<file path="config.mk">
export PLATFORM = ihp-sg13g2
export DESIGN_NAME = univ_shift_reg
export DESIGN_NICKNAME = d
export VERILOG_FILES = /design/src/rtl/univ_shift_reg_pkg.sv /design/src/rtl/univ_shift_reg_shift_core.sv /design/src/rtl/univ_shift_reg.sv
export SDC_FILE = /design/constraint.sdc
export NUM_CORES = 1
export LEC_CHECK = 0
export BUFFER_PORTS_ARGS = -buffer_cell sg13g2_buf_2
export CAP_MARGIN = 20
export CORE_MARGIN = 25
export CORE_UTILIZATION = 56
export DETAILED_ROUTE_END_ITERATION = 8
export HOLD_SLACK_MARGIN = 0.08
export PLACE_DENSITY_LB_ADDON = 0.05
export SYNTH_ARGS = -nofsm -noshare
export SYNTH_HDL_FRONTEND = slang
export SYNTH_SLANG_ARGS = --single-unit
</file>
<file path="constraint.sdc">
create_clock -name clk -period 1.2 [get_ports clk]
set_clock_uncertainty 0.05 [all_clocks]
set_input_delay 0.06 -clock clk [delete_from_list [all_inputs] [get_ports clk]]
set_output_delay 0.06 -clock clk [all_outputs]
set_load 0.02 [all_outputs]
</file>
<file path="src/rtl/univ_shift_reg_pkg.sv">
// Shared definitions for the universal shift register: operation encoding
// and default geometry.
package univ_shift_reg_pkg;

  localparam int MODE_W      = 3;
  localparam int DEF_WIDTH   = 8;
  localparam int DEF_SHAMT_W = 4;

  typedef enum logic [MODE_W-1:0] {
    MODE_HOLD = 3'd0,
    MODE_LOAD = 3'd1,
    MODE_SHL  = 3'd2,
    MODE_SHR  = 3'd3,
    MODE_ASR  = 3'd4,
    MODE_ROL  = 3'd5,
    MODE_ROR  = 3'd6,
    MODE_CLR  = 3'd7
  } mode_e;

endpackage

</file>
<file path="src/rtl/univ_shift_reg_shift_core.sv">
// Combinational shift/rotate datapath: given the current register and carry,
// produces the next value for the shift and rotate modes (others hold).
module univ_shift_reg_shift_core
  import univ_shift_reg_pkg::*;
#(
  parameter int WIDTH   = DEF_WIDTH,
  parameter int SHAMT_W = DEF_SHAMT_W
) (
  input  logic [WIDTH-1:0]   i_q,
  input  logic               i_carry,
  input  mode_e              i_mode,
  input  logic [SHAMT_W-1:0] i_shamt,
  input  logic               i_sin,
  output logic [WIDTH-1:0]   o_next_q,
  output logic               o_next_carry
);

  localparam logic [SHAMT_W-1:0] W_AMT = SHAMT_W'(WIDTH);

  logic               w_over;
  logic [SHAMT_W-1:0] w_kc;
  logic [SHAMT_W-1:0] w_rot;
  logic               w_fill;
  logic [WIDTH-1:0]   w_shl_q;
  logic [WIDTH-1:0]   w_shr_q;
  logic [WIDTH-1:0]   w_rol_q;
  logic [WIDTH-1:0]   w_ror_q;
  logic               w_shl_c;
  logic               w_shr_c;

  // Amounts past WIDTH behave like WIDTH for the data, but only drop the carry
  // to zero when strictly beyond WIDTH (nothing real was shifted out last).
  assign w_over = (i_shamt > W_AMT);
  assign w_kc   = (i_shamt >= W_AMT) ? W_AMT : i_shamt;
  assign w_rot  = i_shamt % W_AMT;
  assign w_fill = (i_mode == MODE_ASR) ? i_q[WIDTH-1] : i_sin;

  assign w_shl_q = WIDTH'(({i_q, {WIDTH{w_fill}}} << w_kc) >> WIDTH);
  assign w_shl_c = 1'(({1'b0, i_q, {WIDTH{1'b0}}} << w_kc) >> (2 * WIDTH));
  assign w_shr_q = WIDTH'(({{WIDTH{w_fill}}, i_q, 1'b0} >> w_kc) >> 1);
  assign w_shr_c = 1'({i_q, 1'b0} >> w_kc);
  assign w_rol_q = WIDTH'(({i_q, i_q} << w_rot) >> WIDTH);
  assign w_ror_q = WIDTH'({i_q, i_q} >> w_rot);

  // Select the result for the active mode; a zero amount leaves everything as is.
  always_comb begin
    o_next_q     = i_q;
    o_next_carry = i_carry;
    if (i_shamt != {SHAMT_W{1'b0}}) begin
      case (i_mode)
        MODE_SHL: begin
          o_next_q     = w_shl_q;
          o_next_carry = w_over ? 1'b0 : w_shl_c;
        end
        MODE_SHR: begin
          o_next_q     = w_shr_q;
          o_next_carry = w_over ? 1'b0 : w_shr_c;
        end
        MODE_ASR: begin
          o_next_q     = w_shr_q;
          o_next_carry = w_shr_c;
        end
        MODE_ROL: begin
          o_next_q     = w_rol_q;
          o_next_carry = w_rol_q[0];
        end
        MODE_ROR: begin
          o_next_q     = w_ror_q;
          o_next_carry = w_ror_q[WIDTH-1];
        end
        default: begin
          o_next_q     = i_q;
          o_next_carry = i_carry;
        end
      endcase
    end else begin
      o_next_q     = i_q;
      o_next_carry = i_carry;
    end
  end

endmodule

</file>
<file path="src/rtl/univ_shift_reg.sv">
// Universal register: parallel load, clear, shifts and rotates with enable,
// registered carry-out and a zero flag derived directly from the register.
module univ_shift_reg
  import univ_shift_reg_pkg::*;
#(
  parameter int WIDTH   = DEF_WIDTH,
  parameter int SHAMT_W = DEF_SHAMT_W
) (
  input  logic               clk,
  input  logic               reset,
  input  logic               en,
  input  logic [MODE_W-1:0]  mode,
  input  logic [SHAMT_W-1:0] shamt,
  input  logic [WIDTH-1:0]   d,
  input  logic               sin,
  output logic [WIDTH-1:0]   q,
  output logic               carry,
  output logic               zero
);

  logic [WIDTH-1:0] r_q;
  logic             r_carry;
  mode_e            w_mode;
  logic [WIDTH-1:0] w_core_q;
  logic             w_core_carry;
  logic [WIDTH-1:0] w_next_q;
  logic             w_next_carry;

  assign w_mode = mode_e'(mode);

  univ_shift_reg_shift_core #(
    .WIDTH   (WIDTH),
    .SHAMT_W (SHAMT_W)
  ) u_core (
    .i_q          (r_q),
    .i_carry      (r_carry),
    .i_mode       (w_mode),
    .i_shamt      (shamt),
    .i_sin        (sin),
    .o_next_q     (w_core_q),
    .o_next_carry (w_core_carry)
  );

  // Load and clear bypass the shifter; everything else comes from the core.
  always_comb begin
    w_next_q     = w_core_q;
    w_next_carry = w_core_carry;
    case (w_mode)
      MODE_LOAD: begin
        w_next_q     = d;
        w_next_carry = r_carry;
      end
      MODE_CLR: begin
        w_next_q     = {WIDTH{1'b0}};
        w_next_carry = 1'b0;
      end
      default: begin
        w_next_q     = w_core_q;
        w_next_carry = w_core_carry;
      end
    endcase
  end

  // State register with asynchronous clear and enable gating.
  always_ff @(posedge clk or negedge reset) begin
    if (!reset) begin
      r_q     <= {WIDTH{1'b0}};
      r_carry <= 1'b0;
    end else if (en) begin
      r_q     <= w_next_q;
      r_carry <= w_next_carry;
    end else begin
      r_q     <= r_q;
      r_carry <= r_carry;
    end
  end

  assign q     = r_q;
  assign carry = r_carry;
  assign zero  = (r_q == {WIDTH{1'b0}});

endmodule

</file>
---- Word level (Yosys, flattened, before mapping) ----
Index checks and enable logic that the tools add are counted.
storage, ports and cells
  bits in registers ....................... 9
  bits in latches ......................... 0
  RAM bits ................................ 0
  memory bits (read-only) ................. 0
  input port bits ......................... 19
  output and inout bits ................... 10
  logic and storage cells ................. 37
  memories kept ........................... 0
cells by class
  $add $sub $neg .......................... 0
  $mul .................................... 0
  divide/modulo/power cells ............... 0
  order comparisons ....................... 2
  equal/unequal tests ..................... 7
  shifts and indexed selects .............. 6
  multiplexer cells ....................... 10
  bitwise operators ....................... 1
  reductions and logical operators ........ 9
operators with widths
  kind                                                                    count
  8-bit case mux with 4 select lines                                      1
  16-bit by 4-bit left shift with 17-bit output                           1
  17-bit by 4-bit >> shifter with 9-bit output                            1
  8-bit case mux with 2 select lines                                      1
  16-bit by 3-bit left shift with 16-bit output                           1
  16-bit by 4-bit left shift with 16-bit output                           1
  16-bit by 3-bit >> shifter with 8-bit output                            1
  3-bit equality test (second input constant)                             4
  6-bit nonzero test                                                      2
  9-bit by 4-bit >> shifter with 1-bit output                             1
  8-bit zero test                                                         1
  8-bit two-way mux                                                       1
  3-bit by 2-bit equality test with 1-bit output (second input constant)  2
  1-bit case mux with 5 select lines                                      1
  4-bit >= comparator (second input constant)                             1
  4-bit greater-than comparator (second input constant)                   1
  1-bit two-way mux                                                       4
  4-bit two-way mux                                                       1
  4-bit AND reduction                                                     1
  4-bit nonzero test                                                      1
  3-bit by 1-bit equality test with 1-bit output (second input constant)  1
  3-bit AND reduction                                                     1
  3-bit nonzero test                                                      1
  1-bit case mux with 2 select lines                                      1
  3 further kinds                                                         3

---- Logic depth before layout (Yosys ltp) ----
Gate-level depths: netlist (run 1).
  word-level depth ........................ 7
  depth in mapped cells ................... 9
  depth with buffers taken out ............ 6

---- By module ----
Synthesis (run 1) repeated with hierarchy kept, for this count alone.
unflattened totals
  cells, all modules ...................... 335
  area total of the unflattened synthesis .. 4040.2 sq um
modules (own cells, without submodules)
  module                     times used  cells an instance  area each (sq um)  sequential area each (sq um)
  univ_shift_reg_shift_core  1           268                3060.4             0.0
  univ_shift_reg             1           67                 979.8              440.9

---- Least setup slack after synthesis (run 1) ----
Ideal clock, no wire load.
  path kind ............................... register to register
  start point ............................. register r_q[7], in the netlist q[7]
  end point ............................... register r_q[3], in the netlist q[3]
  library setup time ...................... 0.124 ns
  data arrival time ....................... 1.031 ns
  data required time ...................... 1.026 ns
  slack ................................... -0.006 ns
  cell stages (with the launch flop) ...... 8
  buffers on the path ..................... 1
  period minus slack after synthesis ...... 1.206 ns
  cell sequence ........................... dfrbpq_1 -> buf_1 -> mux2_1 -> mux2_1 -> a22oi_1 -> nand3b_1 -> nor4_1 -> o21ai_1
on the way
  word-level cells in the longest chain between the ends .. 5
  elaborated cells on any way between the ends .. 8
  classes of those cells .................. 4 x shift; 4 x mux
ends and longest elaborated chain
  item                                                                                                                  line                                                              RTL
  start: declaration                                                                                                    univ_shift_reg.sv:21                                              logic [WIDTH-1:0] r_q;
  start signal: assignment                                                                                              univ_shift_reg.sv:67                                              r_q <= {WIDTH{1'b0}};
  start signal: assignment                                                                                              univ_shift_reg.sv:70                                              r_q <= w_next_q;
  start signal: assignment                                                                                              univ_shift_reg.sv:73                                              r_q <= r_q;
  1-bit two-way mux                                                                                                     univ_shift_reg_shift_core.sv:36                                   assign w_fill = (i_mode == MODE_ASR) ? i_q[WIDTH-1] : i_sin;
  16-bit by 4-bit left shift with 16-bit output / 17-bit by 4-bit >> shifter with 9-bit output (equally long branches)  univ_shift_reg_shift_core.sv:38, univ_shift_reg_shift_core.sv:40
  8-bit case mux with 4 select lines (*)                                                                                univ_shift_reg_shift_core.sv:50                                   case (i_mode)
  8-bit two-way mux (*)                                                                                                 univ_shift_reg_shift_core.sv:49                                   if (i_shamt != {SHAMT_W{1'b0}}) begin
  8-bit case mux with 2 select lines (*)                                                                                univ_shift_reg.sv:48                                              case (w_mode)
Every way passes the cells marked *; elsewhere a longest branch is shown, timed or not. The select of a mux whose other input is x is not followed.
A chain may end at the register's enable or synchronous reset.

---- Final worst setup path (run 1) ----
  start point ............................. register r_q[6], in the netlist q[6]
  end point ............................... register r_carry, in the netlist carry
on the way
  word-level cells in the longest chain between the ends .. 5
  elaborated cells on any way between the ends .. 9
  classes of those cells .................. 4 x shift; 5 x mux
ends and longest elaborated chain
  item                                                                                                                 line                                                              RTL
  9-bit by 4-bit >> shifter with 1-bit output / 16-bit by 4-bit left shift with 17-bit output (equally long branches)  univ_shift_reg_shift_core.sv:41, univ_shift_reg_shift_core.sv:39
  1-bit two-way mux, on equally long branches                                                                          univ_shift_reg_shift_core.sv:57, univ_shift_reg_shift_core.sv:53
  1-bit case mux with 5 select lines (*)                                                                               univ_shift_reg_shift_core.sv:50
  1-bit two-way mux (*)                                                                                                univ_shift_reg_shift_core.sv:49
  1-bit case mux with 2 select lines (*)                                                                               univ_shift_reg.sv:48
  end signal: assignment                                                                                               univ_shift_reg.sv:71                                              r_carry <= w_next_carry;
  end signal: assignment                                                                                               univ_shift_reg.sv:74                                              r_carry <= r_carry;
  end: declaration                                                                                                     univ_shift_reg.sv:22                                              logic r_carry;
Marks and branches as above.

==> results.txt, run 1 <==
----------------------------------------------------
[Detailed routing]
  Total via count in the routed design ... 3200
  Avg Vias per Cell ... 6.598
  Routed WL ... 12650 µm
  First-pass iteration count of the detailed router ... 4
  Per-cell routed wire length ... 26.08 µm
  Count of nets left with antenna violations after detail routing ... 0
  Post-detailed-route DRC marker count ... 0
  Drt initial violations ... 304

[Setup path]
  Arrival time worst endpoint ... 1300 ps
  Highest net fanout along the worst path ... 3
  Startpoint-to-endpoint class of the critical path ... reg2reg
  Sort of element at the end of the critical path ... register
  Worst Path Required ... 1200 ps
  Critical path startpoint category ... register

[Floorplanning]
  Area enclosed by the die boundary ... 0.01794 mm²
  Vertical die dimension ... 133.9 µm
  Initial Utilization ... 59.87%
  Die Span X ... 133.9 µm
  Site Rows ... 21
  I/O pin total ... 29
  Area of the core ... 0.006592 mm²
  Tap cells ... 0

[Synth]
  Net count of the mapped netlist ... 350
  Yosys warnings ... 1
  Share of Yosys cell area claimed by the top area cell type ... 15.64%
  Dominant cells by area after synthesis ... sg13g2_mux2_1, sg13g2_dfrbpq_1, sg13g2_o21ai_1
  Sequential fraction of the synthesis area ... 11.17%
  Synthesized cell area ... 0.003946 mm²
  Mean cell area of the mapped netlist ... 11.92 µm²
  Gate count after technology mapping ... 331
  Count of different cell masters after synthesis ... 33
  Register bit count reported by yosys ... 9
  Most used flip-flop cell after synthesis ... sg13g2_dfrbpq_1
  Yosys top cell by area ... sg13g2_mux2_1

[Status]
  Failing checks ... negative setup slack
  Result of the run ... finished with violations

[Timing]
  Hold_ws ... 84.78 ps
  Setup repair after global routing missed its margin ... true
  Max Freq ... 770.3 MHz
  Worst-case setup margin in the final layout ... -98.23 ps
  Rel. slew slack ... 89.48%
  Final count of hold timing violations ... 0
  Ratio of final minimum period to clock period ... 108.2%
  Count of final max-slew check failures ... 0
  Summed negative setup slack over all endpoints ... -507.6 ps
  Final period demand of the worst path ... 1298 ps
  Final setup vio count ... 8
  Actual transition at the worst max-transition pin ... 263.7 ps
  Number of max-fanout violations in the final report ... 0

[Layout]
  Number of nets in the layout ... 505
  Share of layout cells above drive strength 1 ... 25.36%
  Filler cell count in the final layout ... 300
  Most common cell after layout, fill and taps aside ... sg13g2_buf_1
  Most used cells in the layout excluding fill and tap cells ... sg13g2_buf_1, sg13g2_buf_2, sg13g2_mux2_1, sg13g2_nor2_1, sg13g2_o21ai_1
  Area growth syn-to-layout ... 38.80%
  Antenna diode count ... 0

[Clocking]
  CTS sink cnt ... 9
  H-tree lvl count ... 1
  Clock Latency Late Sink ... 170 ps
  CTS max path bufs ... 2
  TritonCTS buffer count ... 3
  Clock tree from TritonCTS ... done
  CTS clk-pin slew, worst paths ... 40 ps
  Clk root buf ... sg13g2_buf_4

[Place]
  Detail Placement HPWL ... 10060 µm
  I/O Buffers ... 28
  Final GP Congestion ... 0.5423

[GRT]
  Remaining Overflow, GRT ... 0
  Global-route wire length before repair ... 19760 µm
  Initial antenna violation count ... 0
  Combined global-route utilization of all metal layers ... 9.535%
  Vias in the first global route ... 3092
  Pin count of the biggest net entering global routing ... 9

[Flow run]
  Maximum capacitance violations ... 0

[Power and ir drop]
  Pwr/cell area ... 392.6 mW/mm²
  Worst IR drop on VDD ... 2.490 mV
  Leakage ... 108.1 nW
  PnR Total Power ... 0.002151 W

[Hold path]
  Path class of the lowest-slack min-delay path ... in2reg

----------------------------------------------------
-- stage by stage --
stage                     util (%)  setup slack, ps  instances  cell area (µm²)
final                        83.10           -98.23        485             5478
after global routing         83.10           -164.4        485             5478
after CTS                    80.73           -75.18        478             5322
after detailed placement     75.47           -220.7        460             4975
after global placement       75.47           -206.2        460             4975
after floorplan                  -            5.551        331             3948
-- final cells by class --
type	count	area (µm²)	share of cell area, %
multi-input combinational	277	3226	58.89
sequential	9	453.6	8.281
inverter	11	61.69	1.126
clock inverter	1	5.443	0.09937
timing repair buffer	184	1687	30.80
clock buffer	3	43.55	0.7950
-- synthesized netlist by cell type, types with 2 or more instances --
| master | n |
|---|---|
| sg13g2_buf_4 | 6 |
| sg13g2_dfrbpq_1 | 9 |
| sg13g2_nand2_1 | 30 |
| sg13g2_or3_1 | 3 |
| sg13g2_a221oi_1 | 10 |
| sg13g2_nor2_2 | 4 |
| sg13g2_nand4_1 | 8 |
| sg13g2_and3_1 | 7 |
| sg13g2_buf_2 | 9 |
| sg13g2_nor2b_1 | 7 |
| sg13g2_nand3_1 | 4 |
| sg13g2_o21ai_1 | 27 |
| sg13g2_and2_1 | 20 |
| sg13g2_nand3b_1 | 5 |
| sg13g2_a21oi_1 | 16 |
| sg13g2_or2_1 | 5 |
| sg13g2_a22oi_1 | 19 |
| sg13g2_nand2b_1 | 8 |
| sg13g2_mux2_1 | 34 |
| sg13g2_buf_1 | 15 |
| sg13g2_a21o_1 | 2 |
| sg13g2_inv_1 | 10 |
| sg13g2_mux4_1 | 5 |
| sg13g2_nor4_1 | 9 |
| sg13g2_nor3_1 | 21 |
| sg13g2_buf_8 | 4 |
| sg13g2_nor2_1 | 28 |
-- critical path, stage by stage (launching register included) --
cell,delay [ps]
sg13g2_dfrbpq_2,210
sg13g2_buf_8,90
sg13g2_buf_8,70
sg13g2_mux4_1,230
sg13g2_nor2_2,80
sg13g2_a221oi_1,50
sg13g2_o21ai_1,170
sg13g2_and3_1,170
sg13g2_a22oi_1,50
-- metal layers --
metal / routed length [µm] / track usage (%) / vias to the layer above
Metal5: 33 / 0 / -
Metal4: 1072 / 0.4400 / 6
Metal2: 6012 / 23.78 / 1467
Metal3: 5531 / 14.97 / 205
Metal1: - / - / 1522
-- cell families after synthesis --
| kind of cell | share of synthesized area [%] |
|---|---|
| AOI/OAI and AO/OA | 19.43 |
| buffers and inverters | 10.99 |
| and+or+nand+nor | 37.57 |
| DFF | 11.17 |
| xor gates and xnor gates | 0.3679 |
| muxes | 20.46 |
-- where the power goes --
group          internal [W]  switching (W)  total [W]
sequential         0.000502      0.0000553   0.000557
clock             0.0000942      0.0000740   0.000168
combinational      0.000712       0.000713    0.00143
-- what timing repair did --
item	in CTS	in global routing
setup buffers	12	7
gates resized for setup	30	19
hold buffers	2	0
pin swaps	10	20
cloned	0	0
hold endpoints to repair	2	0
setup endpoints to repair	9	9
-- state kept, by name (all words and copies together), names as in the netlist --
register	cells
q	8
carry	1
-- worst paths after layout --
path                       slack, ps  startpoint    end  cells past startpoint
min                               80        d[1]   q[1]                      4
max in group asynchronous        430       reset   q[6]                      3
min in group asynchronous        390       reset  carry                      2
max reg2reg                     -100        q[6]  carry                      8
min reg2reg                      260       carry  carry                      2
max                             -100        q[6]  carry                      8
(Power assumes the default switching activity.)
==> inputs of run 2 (changes only) <==
==> constraint.sdc (replaced) <==
create_clock -name clk -period 1.1 [get_ports clk]
set_clock_uncertainty 0.05 [all_clocks]
set_input_delay 0.055 -clock clk [delete_from_list [all_inputs] [get_ports clk]]
set_output_delay 0.055 -clock clk [all_outputs]
set_load 0.02 [all_outputs]
==> results.txt, run 2 (synthesis results as in run 1) <==
----------------------------------------------------
[Place]
  I/O Buffers ... 28 (unchanged)
  Final GP Congestion ... 0.5595 (was 0.5423)
  Detail Placement HPWL ... 10480 µm (was 10060 µm)
  Post-placement cell count ... 483 (was 460)
  Cell area reported after detailed placement ... 0.005160 mm² (was 0.004975 mm²)

[Detailed routing]
  Avg Vias per Cell ... 6.653 (was 6.598)
  Per-cell routed wire length ... 27.08 µm (was 26.08 µm)
  Post-detailed-route DRC marker count ... 0 (unchanged)
  Count of nets left with antenna violations after detail routing ... 0 (unchanged)
  First-pass iteration count of the detailed router ... 5 (was 4)
  WL Metal4 ... 1741 µm (was 1072 µm)
  Drt initial violations ... 302 (was 304)
  DRT Metal2 WL ... 6193 µm (was 6012 µm)
  Wire length on Metal3 ... 5754 µm (was 5531 µm)
  Total via count in the routed design ... 3373 (was 3200)
  Routed WL ... 13730 µm (was 12650 µm)

[Timing]
  Actual transition at the worst max-transition pin ... 272.6 ps (was 263.7 ps)
  Number of max-fanout violations in the final report ... 0 (unchanged)
  Setup repair after global routing missed its margin ... true (unchanged)
  Summed negative setup slack over all endpoints ... -1325 ps (was -507.6 ps)
  Final setup vio count ... 9 (was 8)
  Count of final max-slew check failures ... 0 (unchanged)
  Final count of hold timing violations ... 0 (unchanged)
  Worst-case setup margin in the final layout ... -180.8 ps (was -98.23 ps)
  Ratio of final minimum period to clock period ... 116.4% (was 108.2%)
  Hold_ws ... 90.62 ps (was 84.78 ps)
  Max Freq ... 780.7 MHz (was 770.3 MHz)
  Final period demand of the worst path ... 1281 ps (was 1298 ps)
  Rel. slew slack ... 89.13% (was 89.48%)

[Floorplanning]
  Initial Utilization ... 59.87% (unchanged)
  Site Rows ... 21 (unchanged)
  Die Span X ... 133.9 µm (unchanged)
  Tap cells ... 0 (unchanged)
  I/O pin total ... 29 (unchanged)
  Vertical die dimension ... 133.9 µm (unchanged)
  Area enclosed by the die boundary ... 0.01794 mm² (unchanged)
  Area of the core ... 0.006592 mm² (unchanged)

[Layout]
  Share of layout cells above drive strength 1 ... 21.70% (was 25.36%)
  Most used cells in the layout excluding fill and tap cells ... sg13g2_buf_1, sg13g2_buf_2, sg13g2_mux2_1, sg13g2_nor2_1, sg13g2_o21ai_1 (unchanged)
  Number of nets in the layout ... 527 (was 505)
  Cell area after layout ... 0.005621 mm² (was 0.005478 mm²)
  Most common cell after layout, fill and taps aside ... sg13g2_buf_1 (unchanged)
  Reg area ... 455.4 µm² (was 453.6 µm²)
  Filler cell count in the final layout ... 281 (was 300)
  Area growth syn-to-layout ... 42.44% (was 38.80%)
  Max reg flops ... 8 (unchanged)
  Combined area of the multi-input logic cells ... 0.003211 mm² (was 0.003226 mm²)
  Antenna diode count ... 0 (unchanged)
  Non-filler cells in the finished layout ... 507 (was 485)

[Clocking]
  Clk root buf ... sg13g2_buf_4 (unchanged)
  Clock tree from TritonCTS ... done (unchanged)
  CTS max path bufs ... 2 (unchanged)
  Clock Latency Late Sink ... 170 ps (about the same)
  H-tree lvl count ... 1 (unchanged)
  CTS clk-pin slew, worst paths ... 40 ps (about the same)
  TritonCTS buffer count ... 3 (unchanged)
  CTS sink cnt ... 9 (unchanged)

[GRT]
  Vias in the first global route ... 3200 (was 3092)
  Remaining Overflow, GRT ... 0 (unchanged)
  Combined global-route utilization of all metal layers ... 9.970% (was 9.535%)
  Initial antenna violation count ... 0 (unchanged)
  Global-route wire length before repair ... 20490 µm (was 19760 µm)
  Pin count of the biggest net entering global routing ... 9 (unchanged)

[Setup path]
  Sort of element at the end of the critical path ... register (unchanged)
  Arrival time worst endpoint ... 1270 ps (was 1300 ps)
  Worst Path Required ... 1090 ps (was 1200 ps)
  Highest net fanout along the worst path ... 7 (was 3)
  Critical path startpoint category ... register (unchanged)
  Startpoint-to-endpoint class of the critical path ... reg2reg (unchanged)

[Power and ir drop]
  Pwr/cell area ... 427.3 mW/mm² (was 392.6 mW/mm²)
  Worst IR drop on VDD ... 3.120 mV (was 2.490 mV)
  PnR Total Power ... 0.002402 W (was 0.002151 W)
  Clock network fraction of total power ... 8.1% (was 7.8%)
  Share of total power consumed by net switching ... 39.77% (was 39.15%)
  Logic pwr share ... 65.6% (was 66.3%)
  Leakage ... 103.6 nW (was 108.1 nW)
  Power dissipated by switching net loads ... 0.0009551 W (was 0.0008419 W)
  Relative contribution of sequential cells to total power ... 26.3% (was 25.9%)
  Cell-internal power ... 0.001446 W (was 0.001308 W)

[Status]
  Failing checks ... negative setup slack (unchanged)
  Result of the run ... finished with violations (unchanged)

[Flow run]
  Maximum capacitance violations ... 0 (unchanged)

[Hold path]
  Path class of the lowest-slack min-delay path ... in2reg (unchanged)

----------------------------------------------------
-- run 2: cell type report --
class / instances / share of cell area (%)
clock buffers: 3 / 0.7747
clock inverters: 1 / 0.09684
inverters: 11 / 1.097
multi-input cells: 277 / 57.13
flip-flops and latches: 9 / 8.102
repair buffers: 206 / 32.80
-- run 2: worst max-delay path, stage by stage, from the launching register on --
cell,delay (ps)
sg13g2_dfrbpq_2,240
sg13g2_buf_1,90
sg13g2_mux2_1,150
sg13g2_mux2_1,160
sg13g2_a22oi_1,140
sg13g2_nand2_2,100
sg13g2_nor4_2,110
sg13g2_a21oi_1,110
-- run 2: metal layers --
metal,up-vias,part of all wire (%),GRT usage [%]
Metal5,-,0.32,0
Metal2,1547,45,24.61
Metal1,1562,-,-
Metal4,4,13,1.475
Metal3,260,42,15.07
-- run 2: final timing paths --
| kind | start | end | slack, ps | cells after the start |
|---|---|---|---|---|
| hold reg to reg | carry | carry | 270 | 2 |
| setup reg to reg | q[2] | q[4] | -180 | 7 |
| min in group asynchronous | reset | carry | 410 | 2 |
| max in group asynchronous | reset | q[2] | 270 | 3 |
| hold / removal | d[1] | q[1] | 90 | 4 |
| setup / recovery | q[2] | q[4] | -180 | 7 |
-- run 2: metrics by stage --
| step | setup slack, ps | utilization [%] |
|---|---|---|
| after floorplan | -13.16 | - |
| after global placement | -209.9 | 78.28 |
| after detailed placement | -220.6 | 78.28 |
| after CTS | -142.2 | 82.93 |
| after global routing | -249.2 | 85.27 |
| final | -180.8 | 85.27 |
-- run 2: power by group through the flow --
| stage | clock network [W] | logic [W] | registers, W |
|---|---|---|---|
| CTS | 0.000191 | 0.00143 | 0.000626 |
| global route | 0.000202 | 0.00170 | 0.000640 |
| finish | 0.000195 | 0.00158 | 0.000631 |
| floorplan | 0 | 0.000831 | 0.000629 |
| global placement | 0 | 0.00129 | 0.000630 |
| detailed placement | 0 | 0.00131 | 0.000631 |
-- run 2: timing repair --
item | 4_1_cts | 5_1_grt
endpoints found under the hold margin | 1 | 0
hold buffers | 1 | 0
gates resized for setup | 24 | 17
setup buffers | 14 | 7
setup endpoints to repair | 9 | 10
pin swaps | 9 | 16
==> inputs of run 3 (changes only) <==
--- a/config.mk
+++ b/config.mk
@@ -7,11 +7,11 @@
 export LEC_CHECK = 0
 export BUFFER_PORTS_ARGS = -buffer_cell sg13g2_buf_2
 export CAP_MARGIN = 20
-export CORE_MARGIN = 25
 export CORE_UTILIZATION = 56
 export DETAILED_ROUTE_END_ITERATION = 8
 export HOLD_SLACK_MARGIN = 0.08
 export PLACE_DENSITY_LB_ADDON = 0.05
+export SLEW_MARGIN = 20
 export SYNTH_ARGS = -nofsm -noshare
 export SYNTH_HDL_FRONTEND = slang
 export SYNTH_SLANG_ARGS = --single-unit
==> results.txt, run 3 (synthesis results as in run 1) <==
----------------------------------------------------
[Detailed routing]
  Per-cell routed wire length ... 27.59 µm (was 27.08 µm)
  Avg Vias per Cell ... 6.788 (was 6.653)
  Post-detailed-route DRC marker count ... 0 (unchanged)
  Count of nets left with antenna violations after detail routing ... 0 (unchanged)
  Routed WL ... 13820 µm (was 13730 µm)
  Drt initial violations ... 350 (was 302)
  First-pass iteration count of the detailed router ... 4 (was 5)
  Total via count in the routed design ... 3401 (was 3373)

[Power and ir drop]
  Relative contribution of sequential cells to total power ... 26.1% (was 26.3%)
  Clock network fraction of total power ... 8.0% (was 8.1%)
  Logic pwr share ... 65.9% (was 65.6%)
  Leakage ... 108.8 nW (was 103.6 nW)
  Power dissipated by switching net loads ... 0.0009587 W (was 0.0009551 W)
  Cell-internal power ... 0.001419 W (was 0.001446 W)
  Worst IR drop on VDD ... 8.193 mV (was 3.120 mV)
  Share of total power consumed by net switching ... 40.33% (was 39.77%)
  Pwr/cell area ... 422.7 mW/mm² (was 427.3 mW/mm²)
  PnR Total Power ... 0.002377 W (was 0.002402 W)

[Timing]
  Hold_ws ... 108.3 ps (was 90.62 ps)
  Count of final max-slew check failures ... 0 (unchanged)
  Final count of hold timing violations ... 0 (unchanged)
  Number of max-fanout violations in the final report ... 0 (unchanged)
  Final setup vio count ... 9 (unchanged)
  Setup repair after global routing missed its margin ... true (unchanged)
  Rel. slew slack ... 88.16% (was 89.13%)
  Final period demand of the worst path ... 1334 ps (was 1281 ps)
  Actual transition at the worst max-transition pin ... 296.9 ps (was 272.6 ps)
  Ratio of final minimum period to clock period ... 121.2% (was 116.4%)
  Worst-case setup margin in the final layout ... -233.7 ps (was -180.8 ps)
  Max Freq ... 749.8 MHz (was 780.7 MHz)

[Floorplanning]
  Vertical die dimension ... 118.9 µm (was 133.9 µm)
  Area enclosed by the die boundary ... 0.01415 mm² (was 0.01794 mm²)
  Initial Utilization ... 59.52% (was 59.87%)
  Die Span X ... 118.9 µm (was 133.9 µm)
  Site Rows ... 21 (unchanged)
  Area of the core ... 0.006630 mm² (was 0.006592 mm²)
  I/O pin total ... 29 (unchanged)
  Tap cells ... 0 (unchanged)

[Setup path]
  Slowest CP cell ... sg13g2_dfrbpq_2 (unchanged)
  Ordered list of cells on the worst path ... buf_1, buf_8, mux2_1, mux2_1, buf_1, a22oi_1, and4_1, o21ai_1 (was buf_1, mux2_1, mux2_1, a22oi_1, nand2_2, nor4_2, a21oi_1)
  Critical path startpoint category ... register (unchanged)
  Startpoint-to-endpoint class of the critical path ... reg2reg (unchanged)
  Worst flop-to-flop path endpoint ... q[6] (was q[4])
  R2R setup slack ... -230 ps (was -180 ps)
  Worst Path Required ... 1090 ps (about the same)
  Number of cell instances on the worst register-to-register path ... 8 (was 7)
  Highest net fanout along the worst path ... 6 (was 7)
  Buffers and inverters on the worst path ... 3 (was 1)
  Arrival time worst endpoint ... 1330 ps (was 1270 ps)
  Startpoint of the most critical register-to-register path ... q[7] (was q[2])
  Max incr delay on CP ... 240 ps (about the same)
  Largest delay contributor family on the critical path ... multiplexers (unchanged)
  Sort of element at the end of the critical path ... register (unchanged)

[Layout]
  Core occupancy in the finished layout ... 84.84% (was 85.27%)
  Number of nets in the layout ... 521 (was 527)
  Cell area after layout ... 0.005625 mm² (was 0.005621 mm²)
  Share of layout cells above drive strength 1 ... 21.36% (was 21.70%)
  Most used cells in the layout excluding fill and tap cells ... sg13g2_buf_1, sg13g2_buf_2, sg13g2_mux2_1, sg13g2_nand2_1 (was sg13g2_buf_1, sg13g2_buf_2, sg13g2_mux2_1, sg13g2_nor2_1, sg13g2_o21ai_1)
  Area growth syn-to-layout ... 42.53% (was 42.44%)
  Max reg flops ... 8 (unchanged)
  Antenna diode count ... 0 (unchanged)
  Most common cell after layout, fill and taps aside ... sg13g2_buf_1 (unchanged)
  Non-filler cells in the finished layout ... 501 (was 507)

[Hold path]
  Min-Delay Path Depth ... 3 (was 4)
  Path class of the lowest-slack min-delay path ... in2reg (unchanged)
  Worst hold path startpoint ... d[2] (was d[1])
  Worst Hold Path EP ... q[2] (was q[1])

[Place]
  Detail Placement HPWL ... 10220 µm (was 10480 µm)
  Cell area reported after detailed placement ... 0.005180 mm² (was 0.005160 mm²)
  I/O Buffers ... 28 (unchanged)
  Final GP Congestion ... 0.5862 (was 0.5595)
  Post-placement cell count ... 482 (was 483)

[GRT]
  Pin count of the biggest net entering global routing ... 9 (unchanged)
  Initial antenna violation count ... 0 (unchanged)
  Combined global-route utilization of all metal layers ... 12.72% (was 9.970%)
  Vias in the first global route ... 3065 (was 3200)
  Remaining Overflow, GRT ... 0 (unchanged)
  Global-route wire length before repair ... 20230 µm (was 20490 µm)

[Clocking]
  Clock Latency Late Sink ... 170 ps (about the same)
  Clock tree from TritonCTS ... done (unchanged)
  TritonCTS buffer count ... 3 (unchanged)
  H-tree lvl count ... 1 (unchanged)
  CTS sink cnt ... 9 (unchanged)
  CTS max path bufs ... 2 (unchanged)
  CTS clk-pin slew, worst paths ... 40 ps (about the same)
  Clk root buf ... sg13g2_buf_4 (unchanged)

[Status]
  Result of the run ... finished with violations (unchanged)
  Failing checks ... negative setup slack (unchanged)

[Flow run]
  Maximum capacitance violations ... 0 (unchanged)

----------------------------------------------------
run 3: worst max-delay path by stage:
stage | cells after the start | to | from | slack [ps]
detailed placement | 10 | q[3] | shamt[0] | -260
floorplan | 7 | q[3] | q[7] | -10
global placement | 8 | q[5] | shamt[0] | -220
global route | 8 | q[3] | q[7] | -290
finish | 8 | q[6] | q[7] | -230
CTS | 6 | q[2] | q[7] | -160
run 3: repair_timing:
action / 4_1_cts / 5_1_grt
resized for setup: 24 / 13
endpoints found under the setup margin: 9 / 10
setup buffers: 7 / 4
pin swaps: 15 / 13
hold buffers: 4 / 0
endpoints found under the hold margin: 4 / 0
run 3: cell type report:
cell class,instances,area [µm²]
clock buffer,3,43.55
sequential,9,455.4
clock inverter,1,5.443
inverter,11,61.69
timing repair buffer,200,1831
fill,272,1005
multi-input combinational,277,3228
run 3: worst reg2reg max path, stage by stage, from the launching register on:
cell             delay (ps)
sg13g2_dfrbpq_2         240
sg13g2_buf_1            100
sg13g2_buf_8             80
sg13g2_mux2_1           140
sg13g2_mux2_1           140
sg13g2_buf_1             70
sg13g2_a22oi_1          110
sg13g2_and4_1           190
sg13g2_o21ai_1           70
run 3: power groups by stage:
stage | Clock [W] | Combinational, W | Sequential, W
3_3_place_gp | 0 | 0.00130 | 0.000603
5_1_grt | 0.000207 | 0.00166 | 0.000624
2_1_floorplan | 0 | 0.000831 | 0.000629
4_1_cts | 0.000184 | 0.00144 | 0.000613
6_report | 0.000190 | 0.00157 | 0.000621
3_5_place_dp | 0 | 0.00133 | 0.000605
run 3: stage by stage:
step	setup slack (ps)	TNS, ps
floorplan	-13.16	-33.51
global placement	-219.4	-1508
detailed placement	-264.1	-1717
CTS	-156.6	-949.5
global route	-289.7	-2223
finish	-233.7	-1769
run 3: per-layer routing:
metal	wire (µm)	part of all wire [%]	global-route usage [%]
Metal4	1729	13	1.007
Metal3	5822	42	19.11
Metal5	2	0.014	0
Metal2	6270	45	32.54
